**src/rtl/sc_pkg.sv**
```systemverilog
// Shared constants, state type and width helper for the stochastic-stream decoder.
package sc_pkg;

    localparam int unsigned N_DEFAULT = 8;
    localparam int unsigned POW2N     = 256;

    typedef enum logic {
        IDLE  = 1'b0,
        COUNT = 1'b1
    } state_t;

    // Result holds 0..2^N unipolar or -2^N..+2^N bipolar, hence N+2 bits.
    function automatic int unsigned res_width(input int unsigned n);
        return n + 2;
    endfunction

endpackage

```
**src/rtl/sc_ones_counter.sv**
```systemverilog
// Window sample counter and ones accumulator; flags the final sample of a 2^N window.
module sc_ones_counter #(
    parameter int unsigned N = 8
) (
    input  logic       clock,
    input  logic       reset,
    input  logic       i_clear,
    input  logic       i_en,
    input  logic       i_bit,
    output logic [N:0] o_count_c,
    output logic       o_last_c
);

    localparam int unsigned CW       = N + 1;
    localparam logic [N:0]  LAST_IDX = CW'((2 ** N) - 1);

    logic [N:0] r_samp;
    logic [N:0] r_ones;

    // Count including the sample presented this cycle; equals the final count on the last sample.
    assign o_count_c = r_ones + CW'(i_bit);
    assign o_last_c  = i_en && (r_samp == LAST_IDX);

    always_ff @(posedge clock) begin
        if (reset || i_clear || o_last_c) begin
            r_samp <= '0;
            r_ones <= '0;
        end else if (i_en) begin
            r_samp <= r_samp + CW'(1);
            r_ones <= o_count_c;
        end
    end

endmodule

```
**src/rtl/sc_stream_decoder.sv**
```systemverilog
// Stochastic-to-binary decoder: counts ones over a 2^N-sample window and
// presents the (unipolar or bipolar) result on a ready/valid output.
module sc_stream_decoder
    import sc_pkg::*;
#(
    parameter int unsigned N          = N_DEFAULT,
    parameter int unsigned BIPOLAR    = 0,
    parameter int unsigned CONTINUOUS = 0
) (
    input  logic         clock,
    input  logic         reset,
    input  logic         start,
    input  logic         sc_bit,
    input  logic         sc_valid,
    input  logic         out_ready,
    output logic [N+1:0] out_value,
    output logic         out_valid,
    output logic         busy,
    output logic         overrun
);

    localparam int unsigned   RW  = res_width(N);
    localparam logic [RW-1:0] POW = RW'(2 ** N);

    state_t          r_state;
    state_t          w_next;
    logic            w_clear;
    logic            w_en;
    logic            w_last;
    logic [N:0]      w_count;
    logic [RW-1:0]   w_uni;
    logic [RW-1:0]   w_result;
    logic [RW-1:0]   r_value;
    logic            r_valid;
    logic            r_overrun;

    sc_ones_counter #(
        .N (N)
    ) u_counter (
        .clock     (clock),
        .reset     (reset),
        .i_clear   (w_clear),
        .i_en      (w_en),
        .i_bit     (sc_bit),
        .o_count_c (w_count),
        .o_last_c  (w_last)
    );

    always_ff @(posedge clock) begin
        if (reset) begin
            r_state <= IDLE;
        end else begin
            r_state <= w_next;
        end
    end

    always_comb begin
        w_next = r_state;
        case (r_state)
            IDLE: begin
                if (start) begin
                    w_next = COUNT;
                end
            end
            COUNT: begin
                if (w_last && (CONTINUOUS == 0)) begin
                    w_next = IDLE;
                end
            end
            default: w_next = IDLE;
        endcase
    end

    // Counters are held clear while idle so a window always starts from zero.
    always_comb begin
        w_clear = 1'b0;
        w_en    = 1'b0;
        busy    = 1'b0;
        case (r_state)
            IDLE: begin
                w_clear = 1'b1;
            end
            COUNT: begin
                w_en = sc_valid;
                busy = 1'b1;
            end
            default: begin
                w_clear = 1'b1;
            end
        endcase
    end

    // Bipolar mapping 2*C - 2^N, wrapped into RW-bit two's complement.
    assign w_uni    = RW'(w_count);
    assign w_result = (BIPOLAR != 0) ? ((w_uni << 1) - POW) : w_uni;

    always_ff @(posedge clock) begin
        if (reset) begin
            r_value   <= '0;
            r_valid   <= 1'b0;
            r_overrun <= 1'b0;
        end else if (w_last) begin
            r_value <= w_result;
            r_valid <= 1'b1;
            if (r_valid && !out_ready) begin
                r_overrun <= 1'b1;
            end
        end else if (r_valid && out_ready) begin
            r_valid <= 1'b0;
        end
    end

    assign out_value = r_value;
    assign out_valid = r_valid;
    assign overrun   = r_overrun;

endmodule

```
**config.mk**
```make
export PLATFORM = ihp-sg13g2
export DESIGN_NAME = sc_stream_decoder
export DESIGN_NICKNAME = d
export VERILOG_FILES = /design/src/rtl/sc_pkg.sv /design/src/rtl/sc_ones_counter.sv /design/src/rtl/sc_stream_decoder.sv
export SDC_FILE = /design/constraint.sdc
export NUM_CORES = 1
export LEC_CHECK = 0
export ABC_AREA = 1
export BUFFER_PORTS_ARGS = -buffer_cell sg13g2_buf_2
export CAP_MARGIN = 20
export CORE_MARGIN = 30
export CORE_UTILIZATION = 45
export DETAILED_ROUTE_END_ITERATION = 10
export PLACE_DENSITY = 0.78
export SETUP_SLACK_MARGIN = 0.3
export SLEW_MARGIN = 20
export SYNTH_ARGS = -nofsm -noshare
export SYNTH_HDL_FRONTEND = slang
export SYNTH_HIERARCHICAL = 1
export SYNTH_SLANG_ARGS = --single-unit
export TNS_END_PERCENT = 30
```
**constraint.sdc**
```tcl
create_clock -name clock -period 3.5 [get_ports clock]
set_input_delay 0.525 -clock clock [delete_from_list [all_inputs] [get_ports clock]]
set_output_delay 0.525 -clock clock [all_outputs]
set_load 0.02 [all_outputs]
```
**ihp-sg13g2_excerpts/config.mk**
```make
# Some lines of ihp-sg13g2/config.mk
# A value set with ?= is a default, which the design's own settings replace.
export DONT_USE_CELLS += \
sg13g2_lgcp_1 \
sg13g2_sighold \
sg13g2_slgcp_1 \
sg13g2_dfrbp_2
export CORE_MARGIN ?= 17.5
export PLACE_DENSITY ?= 0.65
export MIN_ROUTING_LAYER    ?= Metal2
export MAX_ROUTING_LAYER    ?= Metal5
```
**ihp-sg13g2_excerpts/tech.lef**
```lef
# Some lines of ihp-sg13g2/lef/sg13g2_tech.lef
LAYER Metal1
  TYPE ROUTING ;
  DIRECTION HORIZONTAL ;
  PITCH 0.42 ;
  WIDTH 0.16 ;
END Metal1
LAYER Metal2
  TYPE ROUTING ;
  DIRECTION VERTICAL ;
  PITCH 0.48 ;
  WIDTH 0.20 ;
END Metal2
LAYER Metal3
  TYPE ROUTING ;
  DIRECTION HORIZONTAL ;
  PITCH 0.42 ;
  WIDTH 0.20 ;
END Metal3
LAYER Metal4
  TYPE ROUTING ;
  DIRECTION VERTICAL ;
  PITCH 0.48 ;
  WIDTH 0.20 ;
END Metal4
LAYER Metal5
  TYPE ROUTING ;
  DIRECTION HORIZONTAL ;
  PITCH 0.42 ;
  WIDTH 0.20 ;
END Metal5
# Some lines of ihp-sg13g2/lef/sg13g2_stdcell.lef
SITE CoreSite
  CLASS CORE ;
  SIZE 0.48 BY 3.78 ;
END CoreSite
```
**ihp-sg13g2_excerpts/setRC.tcl**
```tcl
# Some lines of ihp-sg13g2/setRC.tcl
# kohm/um and pF/um, for estimates until the routed wires are extracted.
set_layer_rc -layer Metal2 -resistance 2.53519E-03 -capacitance 1.69121E-04
set_layer_rc -layer Metal3 -resistance 1.54329E-03 -capacitance 1.82832E-04
set_layer_rc -layer Metal4 -resistance 6.31424E-04 -capacitance 1.66454E-04
set_layer_rc -layer Metal5 -resistance 6.84051E-04 -capacitance 8.57431E-05
set_wire_rc -signal -resistance 2.07259E-03 -capacitance 1.73072E-04
set_wire_rc -clock -resistance 2.48603E-03 -capacitance 1.44812E-04
```
**ihp-sg13g2_excerpts/cells.lib**
```liberty
/* Excerpt of the cell library that the flow read, with its values unchanged. It holds, for a
   selection of cell families, the type with the most instances after synthesis (run 1). Some cells
   of the worst setup path after synthesis (run 1) are included. Delay tables are given for some
   arcs of that path, cut to the rows and columns near its slews and loads. Other cells, attributes
   and tables are omitted. */
/* ihp-sg13g2/lib/sg13g2_stdcell_typ_1p20V_25C.lib */
library (sg13g2_stdcell_typ_1p20V_25C) {
  delay_model : table_lookup;
  capacitive_load_unit (1,pf);
  leakage_power_unit : "1pW";
  time_unit : "1ns";
  voltage_unit : "1V";
  nom_temperature : 25;
  nom_voltage : 1.2;
  operating_conditions (sg13g2_stdcell_typ_1p20V_25C) {
    process : 1;
    temperature : 25;
    voltage : 1.2;
  }
  lu_table_template (TIMING_DELAY_7x7ds1) {
    variable_1 : input_net_transition;
    variable_2 : total_output_net_capacitance;
  }
  cell (sg13g2_a21oi_1) {
    area : 9.072;
    cell_leakage_power : 114.477;
    pin (Y) {
      direction : "output";
      function : "!((A1*A2)+B1)";
    }
    pin (A1) {
      direction : "input";
      capacitance : 0.00301392;
    }
    pin (A2) {
      direction : "input";
      capacitance : 0.00304949;
    }
    pin (B1) {
      direction : "input";
      capacitance : 0.00287829;
    }
  }
  cell (sg13g2_buf_16) {
    area : 45.36;
    pin (X) {
      direction : "output";
      function : "A";
      timing () {
        related_pin : "A";
        timing_sense : positive_unate;
        timing_type : combinational;
        cell_rise (TIMING_DELAY_7x7ds1) {
          index_1 ("0.0186, 0.0966, 0.174, 0.3294");
          index_2 ("0.001, 0.3744");
          values ( \
            "0.0559696, 0.129942", \
            "0.09361, 0.168776", \
            "0.118026, 0.195208", \
            "0.153532, 0.234971" \
          );
        }
      }
    }
    pin (A) {
      direction : "input";
      capacitance : 0.0170499;
    }
  }
  cell (sg13g2_dfrbpq_1) {
    area : 48.9888;
    cell_leakage_power : 510.516;
    pin (Q) {
      direction : "output";
      function : "IQ";
    }
    pin (CLK) {
      direction : "input";
      capacitance : 0.00276968;
    }
    pin (D) {
      direction : "input";
      capacitance : 0.00141962;
    }
    pin (RESET_B) {
      direction : "input";
      capacitance : 0.00508666;
    }
    ff (IQ,IQN) {
      clear : "RESET_B'";
      clocked_on : "CLK";
      next_state : "D";
    }
  }
  cell (sg13g2_inv_1) {
    area : 5.4432;
    cell_leakage_power : 63.0032;
    pin (Y) {
      direction : "output";
      function : "!(A)";
    }
    pin (A) {
      direction : "input";
      capacitance : 0.00286745;
    }
  }
  cell (sg13g2_inv_2) {
    area : 7.2576;
    pin (Y) {
      direction : "output";
      function : "!(A)";
      timing () {
        related_pin : "A";
        timing_sense : negative_unate;
        timing_type : combinational;
        cell_fall (TIMING_DELAY_7x7ds1) {
          index_1 ("0.0186, 0.0966, 0.174");
          index_2 ("0.001, 0.0468");
          values ( \
            "0.0173028, 0.0716669", \
            "0.0342181, 0.117249", \
            "0.0429622, 0.15119" \
          );
        }
      }
    }
    pin (A) {
      direction : "input";
      capacitance : 0.00567488;
    }
  }
  cell (sg13g2_nand2_1) {
    area : 7.2576;
    cell_leakage_power : 81.2456;
    pin (Y) {
      direction : "output";
      function : "!(A*B)";
      timing () {
        related_pin : "B";
        timing_sense : negative_unate;
        timing_type : combinational;
        cell_fall (TIMING_DELAY_7x7ds1) {
          index_1 ("0.0186, 0.0966, 0.174");
          index_2 ("0.001, 0.0234, 0.039");
          values ( \
            "0.0350609, 0.128175, 0.191859", \
            "0.0596944, 0.16506, 0.229528", \
            "0.0739712, 0.196359, 0.264002" \
          );
        }
      }
    }
    pin (A) {
      direction : "input";
      capacitance : 0.00288593;
    }
    pin (B) {
      direction : "input";
      capacitance : 0.00297812;
    }
  }
  cell (sg13g2_nor2_1) {
    area : 7.2576;
    cell_leakage_power : 82.9235;
    pin (Y) {
      direction : "output";
      function : "!(A+B)";
    }
    pin (A) {
      direction : "input";
      capacitance : 0.00304068;
    }
    pin (B) {
      direction : "input";
      capacitance : 0.00291906;
    }
  }
  cell (sg13g2_nor2_2) {
    area : 10.8864;
    pin (Y) {
      direction : "output";
      function : "!(A+B)";
      timing () {
        related_pin : "A";
        timing_sense : negative_unate;
        timing_type : combinational;
        cell_rise (TIMING_DELAY_7x7ds1) {
          index_1 ("0.0186, 0.0966");
          index_2 ("0.001, 0.0234");
          values ( \
            "0.0393946, 0.106203", \
            "0.0627281, 0.136898" \
          );
        }
        cell_fall (TIMING_DELAY_7x7ds1) {
          index_1 ("0.0186, 0.0966");
          index_2 ("0.001, 0.0234");
          values ( \
            "0.0236448, 0.0508169", \
            "0.0488899, 0.091966" \
          );
        }
      }
    }
    pin (A) {
      direction : "input";
      capacitance : 0.00580332;
    }
    pin (B) {
      direction : "input";
      capacitance : 0.00560432;
    }
  }
  cell (sg13g2_nor3_2) {
    area : 16.3296;
    pin (Y) {
      direction : "output";
      function : "!(A+B+C)";
      timing () {
        related_pin : "B";
        timing_sense : negative_unate;
        timing_type : combinational;
        cell_rise (TIMING_DELAY_7x7ds1) {
          index_1 ("0.0186, 0.0966, 0.174");
          index_2 ("0.001, 0.0468");
          values ( \
            "0.0646975, 0.269395", \
            "0.0892436, 0.298488", \
            "0.103805, 0.324675" \
          );
        }
      }
      timing () {
        related_pin : "C";
        timing_sense : negative_unate;
        timing_type : combinational;
        cell_rise (TIMING_DELAY_7x7ds1) {
          index_1 ("0.0966, 0.174, 0.3294");
          index_2 ("0.001, 0.0468, 0.078");
          values ( \
            "0.0695274, 0.282839, 0.420789", \
            "0.0837911, 0.313448, 0.451341", \
            "0.103388, 0.372808, 0.514885" \
          );
        }
      }
    }
    pin (A) {
      direction : "input";
      capacitance : 0.00575969;
    }
    pin (B) {
      direction : "input";
      capacitance : 0.0057518;
    }
    pin (C) {
      direction : "input";
      capacitance : 0.00557185;
    }
  }
}
```
# Yosys cells after proc, flatten, opt, wreduce, memory -nomap -nowiden
# Cells that the tools add are included.
# op_classes
reduce_logical	8
add_sub_neg	2
n_eq_ne	1
bitwise	1
muxes	8
# ops
cell	count
9-bit by 1-bit adder with 9-bit output	1
9-bit by 1-bit adder with 9-bit output, second input constant	1
9-bit by 8-bit == test with 1-bit output, second input constant	1
1-bit 2-to-1 mux	7
1-bit logical AND	3
1-bit logical OR	2
1-bit one-hot mux with 2 select lines	1
2-bit AND reduction	1
2-bit nonzero test	1
1-bit zero test	1
1-bit inverter	1
# totals
reg_bits	30
wordCells	26

# Depth between registers and ports, before layout
# Gate-level depths: netlist (run 1).
# depth
word_depth	4
depth_mapped	12

# By module
# The synthesis (run 1) kept the hierarchy.
# modules_own_cells
module	cells_each	instances	area_per_inst_um2
sc_ones_counter	114	1	1701.9
sc_stream_decoder	57	1	1050.5

# Least setup slack after synthesis (run 1)
# OpenSTA, ideal clock, no wires.
# synth_path
path_kind	input-to-reg
startpoint	input port sc_valid
endpoint	register r_value[5], in the netlist out_value[5]
setup_time_ns	0.125
path_buffers	2
cell_stages	12
arrival_ns	1.662
setup_slack_ns	1.713
path_cell_list	nand2_1 -> inv_1 -> inv_2 -> nor2_2 -> nand3_1 -> nor3_2 -> nand3_1 -> inv_1 -> buf_16 -> buf_16 -> nor2_2 -> nor3_2
# synth_via
elab_chain_cells	2
# synth_lines
item	line_no	source
from (decl)	sc_stream_decoder.sv:14	input logic sc_valid,
1-bit 2-to-1 mux	sc_stream_decoder.sv:79	case (r_state)
named net w_en	sc_stream_decoder.sv:28	logic w_en;
1-bit logical AND	sc_ones_counter.sv:22	assign o_last_c = i_en && (r_samp == LAST_IDX);
named net w_last	sc_stream_decoder.sv:29	logic w_last;
to (signal assigned)	sc_stream_decoder.sv:103	r_value <= w_result;
to (decl)	sc_stream_decoder.sv:33	logic [RW-1:0] r_value;
# The timed path passes the listed nets, and every way through them passes these cells.
# A chain may end at the register's enable or synchronous reset.

# Worst setup path after layout (run 1)
# layout_path
startpoint	input port sc_valid
endpoint	register r_value[7], in the netlist out_value[7]
# Same word-level chain as after synthesis.

# The excerpt's cells in the synthesized netlist (run 1)
# synth_cells_by_type
cell	count	area_um2
dfrbpq_1	30	1469.7
nor2_1	28	203.2
inv_1	25	136.1
a21oi_1	17	154.2
nand2_1	13	94.3
nor3_2	7	114.3
nor2_2	5	54.4
buf_16	2	90.7
inv_2	2	14.5
other types (12)	42	420.9
all cells	171	2752.4

# Cell delays on the worst setup path before layout (run 1)
# OpenSTA, ideal clock, no wires.
# synth_launch
path_kind	input-to-reg
port_arrival_ns	0.5250
# synth_path_arcs
cell	pins	edges	input_transition_ns	load_pF	cell_delay_ns	t_out_ns
nand2_1	B -> Y	rise -> fall	0.0000	0.0028	0.0365	0.5615
inv_1	A -> Y	fall -> rise	0.0504	0.0230	0.1011	0.6626
inv_2	A -> Y	rise -> fall	0.1033	0.0203	0.0709	0.7335
nor2_2	A -> Y	fall -> rise	0.0509	0.0140	0.0896	0.8230
nand3_1	A -> Y	rise -> fall	0.0826	0.0136	0.1468	0.9698
nor3_2	C -> Y	fall -> rise	0.1399	0.0118	0.1302	1.1000
nand3_1	A -> Y	rise -> fall	0.1254	0.0140	0.1653	1.2653
inv_1	A -> Y	fall -> rise	0.1489	0.0173	0.1220	1.3873
buf_16	A -> X	rise -> rise	0.0994	0.0435	0.1031	1.4904
buf_16	A -> X	rise -> rise	0.0284	0.0410	0.0686	1.5590
nor2_2	A -> Y	rise -> fall	0.0246	0.0058	0.0316	1.5906
nor3_2	B -> Y	fall -> rise	0.0338	0.0014	0.0713	1.6619
# synth_path_end
arrival_ns	1.6619
t_required_ns	3.3746
setup_slack_ns	1.7127

==> flow_summary.yaml, run 1 <==
outcome:
  status: "completed"
sta:
  drv_fanout: 0
  finalSetupViolCount: 0
  fin_crit_ns: 1.89
  max_freq_mhz: 530
  tns_ns: 0
  period_share: 0.539
  finalWorstSetupSlack_ns: 1.61
  rsz0062_at_grt: "false"
  drv_slew: 0
  hold_viol: 0
  finClkSkew_ns: 0.00670
  slew_headroom: 0.904
  tightest_slew_ns: 0.242
synth:
  synth.area.top_cells: "dfrbpq_1 53%, nor2_1 7.4%, a21oi_1 5.6%, inv_1 4.9%, nor3_2 4.2%"
  yosys_register_bits: 30
  ys_warn_count: 4
  synth_cell_types: 21
  synth_area_leader_cell: "dfrbpq_1"
  synth_common_cells: "30 x dfrbpq_1, 28 x nor2_1, 25 x inv_1"
  synth_top_area_share: 0.534
  ys_seq_area_frac: 0.534
  synthCells: 171
  synthesis.area_mm2: 0.00275
  synth_most_common_cell: "dfrbpq_1"
  avgSynthCellArea_um2: 16.1
  yosys_most_used_dff: "dfrbpq_1"
worst_hold_path:
  hold_start: "u_counter/r_samp[8]$_SDFFE_PP0P_"
  whs_endpoint: "u_counter/r_samp[8]$_SDFFE_PP0P_"
  hold_depth: 2
  hold_path.class: "reg2reg"
floorplanning:
  fp.dieH_um: 138
  initial_core_util: 0.468
  die-area_mm2: 0.0191
  nWellTaps: 0
  pin_count: 19
  core_area_mm2: 0.00588
  die_width_um: 138
  std_cell_rows: 20
final_layout:
  finalNonFillerCells: 227
  layout-drive-gt1-share: 0.181
  n_antenna_cell: 0
  regArea_mm2: 0.00147
  nNetsFinal: 233
  final.fill_count: 350
  multi_input_area_um2: 982
  final_util: 0.537
  syn2layout_area_growth_pct: 14.8
  final_cell_area_mm2: 0.00316
route:
  drt_pass1_iterations: 4
  drt-initial-drc-count: 44
  drc_errors: 0
  wl_metal2_um: 2240
  routed_wl_um: 4140
  wl_metal3_um: 1860
  vias_per_cell: 5.06
  wire_per_inst_um: 18.2
  dr_wl_metal4_um: 36
  ant_nets: 0
  vias: 1149
setup_path:
  crit_type: "in2reg"
  r2r_end: "out_value[7]$_SDFFE_PP0P_"
  cp-end-kind: "flip-flop"
  cp.required_ns: 3.60
  crit_path_max_fanout: 6
  worst-endpoint-arrival_ns: 1.98
  startpoint: "sc_valid"
  reg2reg_depth: 12
  reg2reg_from: "r_state$_SDFF_PP0_"
  r2r_slack_ns: 1.74
  start_kind: "input port"
placed_design:
  io_buffers: 17
  dp_cells: 216
  place_ws_ns: 1.38
  dp_hpwl_um: 3300
  place_congestion: 0.519
  dpl-instance-area_mm2: 0.00302
power_and_ir_drop:
  swShare: 0.145
  power.internal_uw: 565
  pwr-share-comb: 0.026
  power_frac_clock: 0.269
  seq_power_share: 0.705
  p_per_area_mw_per_mm2: 209
  p_sw_uw: 96.0
  ir_drop_mv: 1.46
  leakage_uw: 0.178
clock_network:
  cts_buffer_depth: 2
  root_buffer: "buf_4"
  cts.repair.resized: 0
  cts.sinks: 30
  cts_setup_buffers: 0
  tritoncts: "built"
  numCtsBuffers: 9
  clkTransAtPathRegs_ns: 0.04
  h-tree-depth: 3
  clk_latency_ns: 0.22
  hold_buffers: 0
grt:
  grt_pass1_vias: 1214
  grt_usage: 0.0324
  busiest_layer: "Metal2"
  grt_max_degree: 9
  grt_first_pass_wirelength_um: 6870
  use_metal4: 0
  use_metal2: 0.0804
  grt_overflow: 0
  antenna_found_initial: 0
  grtUsagemetal3: 0.0522
run:
  drv_cap: 0
==> per-layer routing <==
metal,vias to the layer above,share of wire
Metal4,0,0.0087
Metal2,501,0.54
Metal5,-,0
Metal1,640,-
Metal3,8,0.45
==> placed cells by master (no fill, tap or decap), types with 2 or more instances in the layout <==
| cell | n |
|---|---|
| dfrbpq_1 | 30 |
| tiehi | 30 |
| nor2_1 | 28 |
| inv_1 | 27 |
| a21oi_1 | 17 |
| buf_2 | 17 |
| nand2_1 | 13 |
| nand3_1 | 9 |
| buf_4 | 9 |
| nor3_1 | 8 |
| nor3_2 | 7 |
| o21ai_1 | 7 |
| nor2_2 | 5 |
| buf_1 | 5 |
| xnor2_1 | 5 |
| nor2b_1 | 4 |
| inv_2 | 2 |
==> registers in the layout, indices dropped and copies added (netlist names) <==
signal,cells
out_valid,1
out_value,9
overrun,1
r_state,1
u_counter/r_ones,9
u_counter/r_samp,9
==> stage by stage <==
| step | power, uW | hold slack (ns) |
|---|---|---|
| 3_5_place_dp | 488 | 0.285 |
| 6_report | 661 | 0.288 |
| 5_1_grt | 684 | 0.311 |
| 2_1_floorplan | 483 | 0.258 |
| 3_3_place_gp | 488 | 0.277 |
| 4_1_cts | 666 | 0.297 |
==> cell families (layout without fill, tap and decap cells) <==
kind of cell           Yosys count  after routing  synth area share
AO/OA/AOI/OAI                   24             24            0.0791
XOR/XNOR                         6              6            0.0316
buffers and inverters           32             60             0.102
flip-flops                      30             30             0.534
other                            3             31           0.00791
AND/OR/NAND/NOR                 76             76             0.246
==> cell type report <==
class	count	area share
Tie cell	31	0.0712
Clock inverter	2	0.00345
Clock buffer	9	0.0414
Timing Repair Buffer	22	0.0603
Inverter	27	0.0477
Multi-Input combinational cell	106	0.311
Sequential cell	30	0.465
==> power groups by stage <==
stage	clock (uW)	combinational, uW	sequential (uW)
floorplan	0	12.0	471
finish	178	17.5	466
global route	198	20.0	465
CTS	184	16.9	466
detailed placement	0	16.8	471
global placement	0	16.9	471
==> worst max-delay path, cell delays in order <==
cell,delay (ns)
buf_2,0.05
nand2_1,0.05
inv_1,0.05
inv_2,0.06
nor2_2,0.10
nand3_1,0.19
nor3_2,0.16
nand3_1,0.21
inv_1,0.14
buf_1,0.20
inv_2,0.09
nor2_1,0.10
nor3_2,0.05
==> worst max path at each step <==
stage                                     end  slack [ns]  cells after the start
floorplan           out_value[5]$_SDFFE_PP0P_        1.71                     12
global placement    out_value[7]$_SDFFE_PP0P_        1.52                     13
detailed placement  out_value[7]$_SDFFE_PP0P_        1.38                     13
CTS                 out_value[7]$_SDFFE_PP0P_        1.61                     13
global route        out_value[5]$_SDFFE_PP0P_        1.45                     13
finish              out_value[7]$_SDFFE_PP0P_        1.61                     13
Note: power is estimated with default switching activity, not from simulation.
==> inputs of run 2 (changes only) <==
--- a/config.mk
+++ b/config.mk
@@ -11,7 +11,7 @@
 export CORE_MARGIN = 30
 export CORE_UTILIZATION = 45
 export DETAILED_ROUTE_END_ITERATION = 10
-export PLACE_DENSITY = 0.78
+export PLACE_DENSITY = 0.8
 export SETUP_SLACK_MARGIN = 0.3
 export SLEW_MARGIN = 20
 export SYNTH_ARGS = -nofsm -noshare
==> constraint.sdc (replaced) <==
create_clock -name clock -period 1.5 [get_ports clock]
set_input_delay 0.225 -clock clock [delete_from_list [all_inputs] [get_ports clock]]
set_output_delay 0.225 -clock clock [all_outputs]
set_load 0.02 [all_outputs]
==> flow_summary.yaml, run 2 (synthesis results as in run 1) <==
sta:
  drv_slew: 0
  max_freq_mhz: 803
  fin_crit_ns: 1.25
  finClkSkew_ns: 0.00596
  slew_headroom: 0.925
  tns_ns: 0
  hold_viol: 0
  rsz0062_at_grt: "true"
  drv_fanout: 0
  tightest_slew_ns: 0.189
  period_share: 0.831
  finalSetupViolCount: 0
grt:
  grt_pass1_vias: 1228
  grt_usage: 0.0327
  grt_first_pass_wirelength_um: 6930
  grt_max_degree: 9
  antenna_found_initial: 0
  grt_overflow: 0
final_layout:
  syn2layout_area_growth_pct: 27.8
  n_antenna_cell: 0
  final_cell_mix: "30 x tiehi, 29 x buf_1, 27 x nor2_1, 27 x dfrbpq_1, 25 x inv_1"
  layout-drive-gt1-share: 0.221
  nNetsFinal: 259
  final_common_cell: "tiehi"
power_and_ir_drop:
  power_uw: 1600
  pwr-share-comb: 0.033
  power_frac_clock: 0.289
  seq_power_share: 0.678
  power.internal_uw: 1360
  leakage_uw: 0.165
  p_per_area_mw_per_mm2: 456
  ir_drop_mv: 5.99
  swShare: 0.150
  p_sw_uw: 240
placed_design:
  io_buffers: 17
  dp_hpwl_um: 3250
  place_congestion: 0.503
clock_network:
  tritoncts: "built"
  h-tree-depth: 3
  cts_buffer_depth: 2
  clkTransAtPathRegs_ns: 0.04
  clk_latency_ns: 0.22
  hold_buffers: 0
  cts.sinks: 30
  root_buffer: "buf_4"
  numCtsBuffers: 9
floorplanning:
  core_area_mm2: 0.00588
  pin_count: 19
  initial_core_util: 0.468
  nWellTaps: 0
  std_cell_rows: 20
  die-area_mm2: 0.0191
  die_width_um: 138
  fp.dieH_um: 138
setup_path:
  worst-endpoint-arrival_ns: 1.33
  crit_path_max_fanout: 7
  path_buf_inv: 5
  start_kind: "flip-flop"
  cp-end-kind: "flip-flop"
  cp_slowest_stage_delay_ns: 0.19
  cp_top_family: "simple AND/OR/NAND/NOR gates"
  cp.required_ns: 1.58
  crit_slowest_cell: "dfrbpq_2"
  crit_chain: "nand2_2 -> inv_4 -> inv_8 -> nor2_2 -> nand3_1 -> nor3_2 -> nand3_1 -> buf_2 -> inv_8 -> buf_1 -> nor2_2 -> nor3_2"
  crit_type: "reg2reg"
route:
  drt_pass1_iterations: 4
  drc_errors: 0
  vias: 1250
  ant_nets: 0
  drt-initial-drc-count: 57
  wire_per_inst_um: 17.5
  routed_wl_um: 4530
  vias_per_cell: 4.84
outcome:
  status: "completed"
worst_hold_path:
  hold_path.class: "in2reg"
run:
  drv_cap: 0
## run 2: area by class of cell
type                       count  area [um^2]
inverter                      27          180
fill                         310         2360
tie                           31          225
clock inverter                 2         10.9
multi-input combinational    106         1000
clock buffer                  14          167
sequential                    30         1480
timing repair buffer          48          457
## run 2: through the flow
step	area [um^2]	setup slack, ns	std cells	hold slack, ns	utilization
after CTS	3340	0.301	245	0.198	0.568
after global placement	3090	0.170	221	0.279	0.526
final	3520	0.254	258	0.207	0.598
after floorplan	2970	0.0904	199	0.257	-
after global routing	3520	0.163	258	0.191	0.598
after detailed placement	3090	0.138	221	0.277	0.526
## run 2: path summary, 6_finish.rpt
path                            depth (start not counted)                          endpoint                             start  slack, ns
worst max-delay path                                   12         out_value[7]$_SDFFE_PP0P_                r_state$_SDFF_PP0_       0.25
worst min-delay path                                    2              overrun$_SDFFE_PP0P_                             reset       0.21
worst max register to register                         12         out_value[7]$_SDFFE_PP0P_                r_state$_SDFF_PP0_       0.25
worst min register to register                          2  u_counter/r_samp[8]$_SDFFE_PP0P_  u_counter/r_samp[8]$_SDFFE_PP0P_       0.29
## run 2: power by group through the flow
stage	Combinational (uW)	Clock (uW)	Sequential, uW
after floorplan	29.4	0	1100
after global placement	41.6	0	1100
after detailed placement	42.1	0	1100
after CTS	44.1	477	1090
after global routing	58.9	509	1090
final	53.1	463	1090
## run 2: what timing repair did
| item | 4_1_cts | 5_1_grt |
|---|---|---|
| pin swaps | 6 | 7 |
| gates resized for setup | 2 | 10 |
| setup endpoints to repair | 22 | 24 |
| setup buffers | 8 | 13 |
## run 2: worst reg2reg max path, stage delays in order (launching register included)
cell and delay, ns:
dfrbpq_2 0.19, nand2_2 0.06, inv_4 0.05, inv_8 0.03, nor2_2 0.05, nand3_1 0.10
nor3_2 0.13, nand3_1 0.12, buf_2 0.13, inv_8 0.04, buf_1 0.08, nor2_2 0.04
nor3_2 0.09
## run 2: metal layers
layer | track usage | up-vias | routed length (um)
Metal5 | 0 | - | 0
Metal4 | 0 | 0 | 89
Metal3 | 0.0573 | 18 | 2050
Metal2 | 0.0752 | 534 | 2380
Metal1 | - | 698 | -
==> inputs of run 3 (changes only) <==
--- a/config.mk
+++ b/config.mk
@@ -5,7 +5,7 @@
 export SDC_FILE = /design/constraint.sdc
 export NUM_CORES = 1
 export LEC_CHECK = 0
-export ABC_AREA = 1
+export ABC_AREA = 0
 export BUFFER_PORTS_ARGS = -buffer_cell sg13g2_buf_2
 export CAP_MARGIN = 20
 export CORE_MARGIN = 30
==> constraint.sdc (replaced) <==
create_clock -name clock -period 1 [get_ports clock]
set_input_delay 0.15 -clock clock [delete_from_list [all_inputs] [get_ports clock]]
set_output_delay 0.15 -clock clock [all_outputs]
set_load 0.02 [all_outputs]
==> flow_summary.yaml, run 3 <==
clock_network:
  cts.sinks: 30
  numCtsBuffers: 9
  clkTransAtPathRegs_ns: 0.04
  hold_buffers: 0
  cts_buffer_depth: 2
  root_buffer: "buf_4"
  tritoncts: "built"
  h-tree-depth: 3
  clk_latency_ns: 0.22
sta:
  finalSetupViolCount: 26
  max_freq_mhz: 845
  tightest_slew_ns: 0.173
  hold_viol: 0
  fin_crit_ns: 1.18
  finalWorstSetupSlack_ns: -0.183
  slew_headroom: 0.931
  rsz0062_at_grt: "true"
  period_share: 1.18
  drv_slew: 0
  finClkSkew_ns: 0.00342
  drv_fanout: 0
synth:
  synth_area_leader_cell: "dfrbpq_1"
  avgSynthCellArea_um2: 17.6
  ys_warn_count: 4
  synth.area.top_cells: "dfrbpq_1 54%, xnor2_1 6.9%, xor2_1 6.9%, nand2_1 4.8%, a21oi_1 4.3%"
  yosys_most_used_dff: "dfrbpq_1"
  synthesis.area_mm2: 0.00273
  yosys_register_bits: 30
  ys_seq_area_frac: 0.538
  synthCells: 155
  synth_cell_types: 20
  synth_common_cells: "30 x dfrbpq_1, 18 x nand2_1, 15 x nor2_1"
  synth_top_area_share: 0.538
  synth_most_common_cell: "dfrbpq_1"
floorplanning:
  std_cell_rows: 20
  fp.dieH_um: 138
  nWellTaps: 0
  die-area_mm2: 0.0190
  pin_count: 19
  core_area_mm2: 0.00584
  die_width_um: 138
  initial_core_util: 0.468
final_layout:
  n_antenna_cell: 0
  finalNonFillerCells: 242
  final_cell_mix: "30 x buf_1, 30 x tiehi, 29 x dfrbpq_1"
  layout-drive-gt1-share: 0.157
  syn2layout_area_growth_pct: 27.3
  final_util: 0.595
  nNetsFinal: 243
route:
  wire_per_inst_um: 17.0
  drt-initial-drc-count: 37
  vias: 1158
  drt_pass1_iterations: 4
  routed_wl_um: 4110
  ant_nets: 0
  vias_per_cell: 4.79
  drc_errors: 0
grt:
  grt_overflow: 0
  grt_max_degree: 9
  grt_first_pass_wirelength_um: 6600
  grt_usage: 0.0309
  grt_pass1_vias: 1186
  antenna_found_initial: 0
placed_design:
  place_ws_ns: -0.212
  io_buffers: 17
  dp_cells: 223
  dp_hpwl_um: 3150
  place_congestion: 0.508
worst_hold_path:
  hold_path.class: "in2reg"
setup_path:
  cp-end-kind: "flip-flop"
  worst-endpoint-arrival_ns: 1.28
  start_kind: "flip-flop"
  cp.required_ns: 1.10
  crit_type: "reg2reg"
  crit_path_max_fanout: 8
power_and_ir_drop:
  leakage_uw: 0.163
  p_per_area_mw_per_mm2: 685
  power_uw: 2380
  ir_drop_mv: 4.10
outcome:
  status: "finished, violations left"
  violations: "negative setup slack"
run:
  drv_cap: 0
## run 3: final timing paths
path | startpoint | endpoint | slack [ns] | depth (start not counted)
max reg2reg | r_state$_SDFF_PP0_ | out_value[1]$_SDFFE_PP0P_ | -0.18 | 7
min reg2reg | u_counter/r_samp[8]$_SDFFE_PP0P_ | u_counter/r_samp[8]$_SDFFE_PP0P_ | 0.27 | 2
max | r_state$_SDFF_PP0_ | out_value[1]$_SDFFE_PP0P_ | -0.18 | 7
min | reset | r_state$_SDFF_PP0_ | 0.09 | 2
## run 3: cell type report
cell class | instances | area [um^2]
fillers | 322 | 2360
flip-flops and latches | 30 | 1470
multi-input cells | 111 | 1120
repair buffers | 50 | 457
tie cells | 31 | 225
clock buffers | 14 | 167
inverters | 4 | 21.8
clock inverters | 2 | 10.9
## run 3: layer usage
metal	track usage	vias to the layer above	routed length [um]
Metal5	0	-	0
Metal2	0.0743	488	2210
Metal1	-	664	-
Metal4	0.000937	0	56
Metal3	0.0511	6	1840
## run 3: repair_timing
item	CTS	global route
pin swaps	4	1
endpoints found under the setup margin	31	35
gates resized for setup	2	5
endpoints found under the hold margin	0	0
setup buffers	1	2
## run 3: through the flow
stage          hold slack [ns]  setup TNS, ns  cell area (um^2)
2_1_floorplan            0.203          -5.93              2940
3_3_place_gp             0.258          -2.83              3240
3_5_place_dp             0.259          -3.82              3240
4_1_cts                 0.0790          -3.35              3420
5_1_grt                 0.0795          -6.39              3480
6_report                0.0868          -4.00              3480
## run 3: critical path: stages, from the launching register on
cell	delay, ns
dfrbpq_2	0.18
and2_1	0.10
and4_2	0.17
nand4_1	0.17
nor2_2	0.14
buf_2	0.15
nand2b_1	0.09
a21oi_1	0.06
## run 3: logic make-up after synthesis
family	synth area share
AOI/OAI and AO/OA	0.0465
xor gates and xnor gates	0.138
other	0.00797
buffers and inverters	0.0452
DFF	0.538
and+or+nand+nor	0.224
## run 3: report_power, final
| group | internal (uW) | total, uW | switching (uW) |
|---|---|---|---|
| clock | 390 | 684 | 294 |
| combinational | 26.1 | 71.5 | 45.4 |
| sequential | 1630 | 1630 | 0.979 |
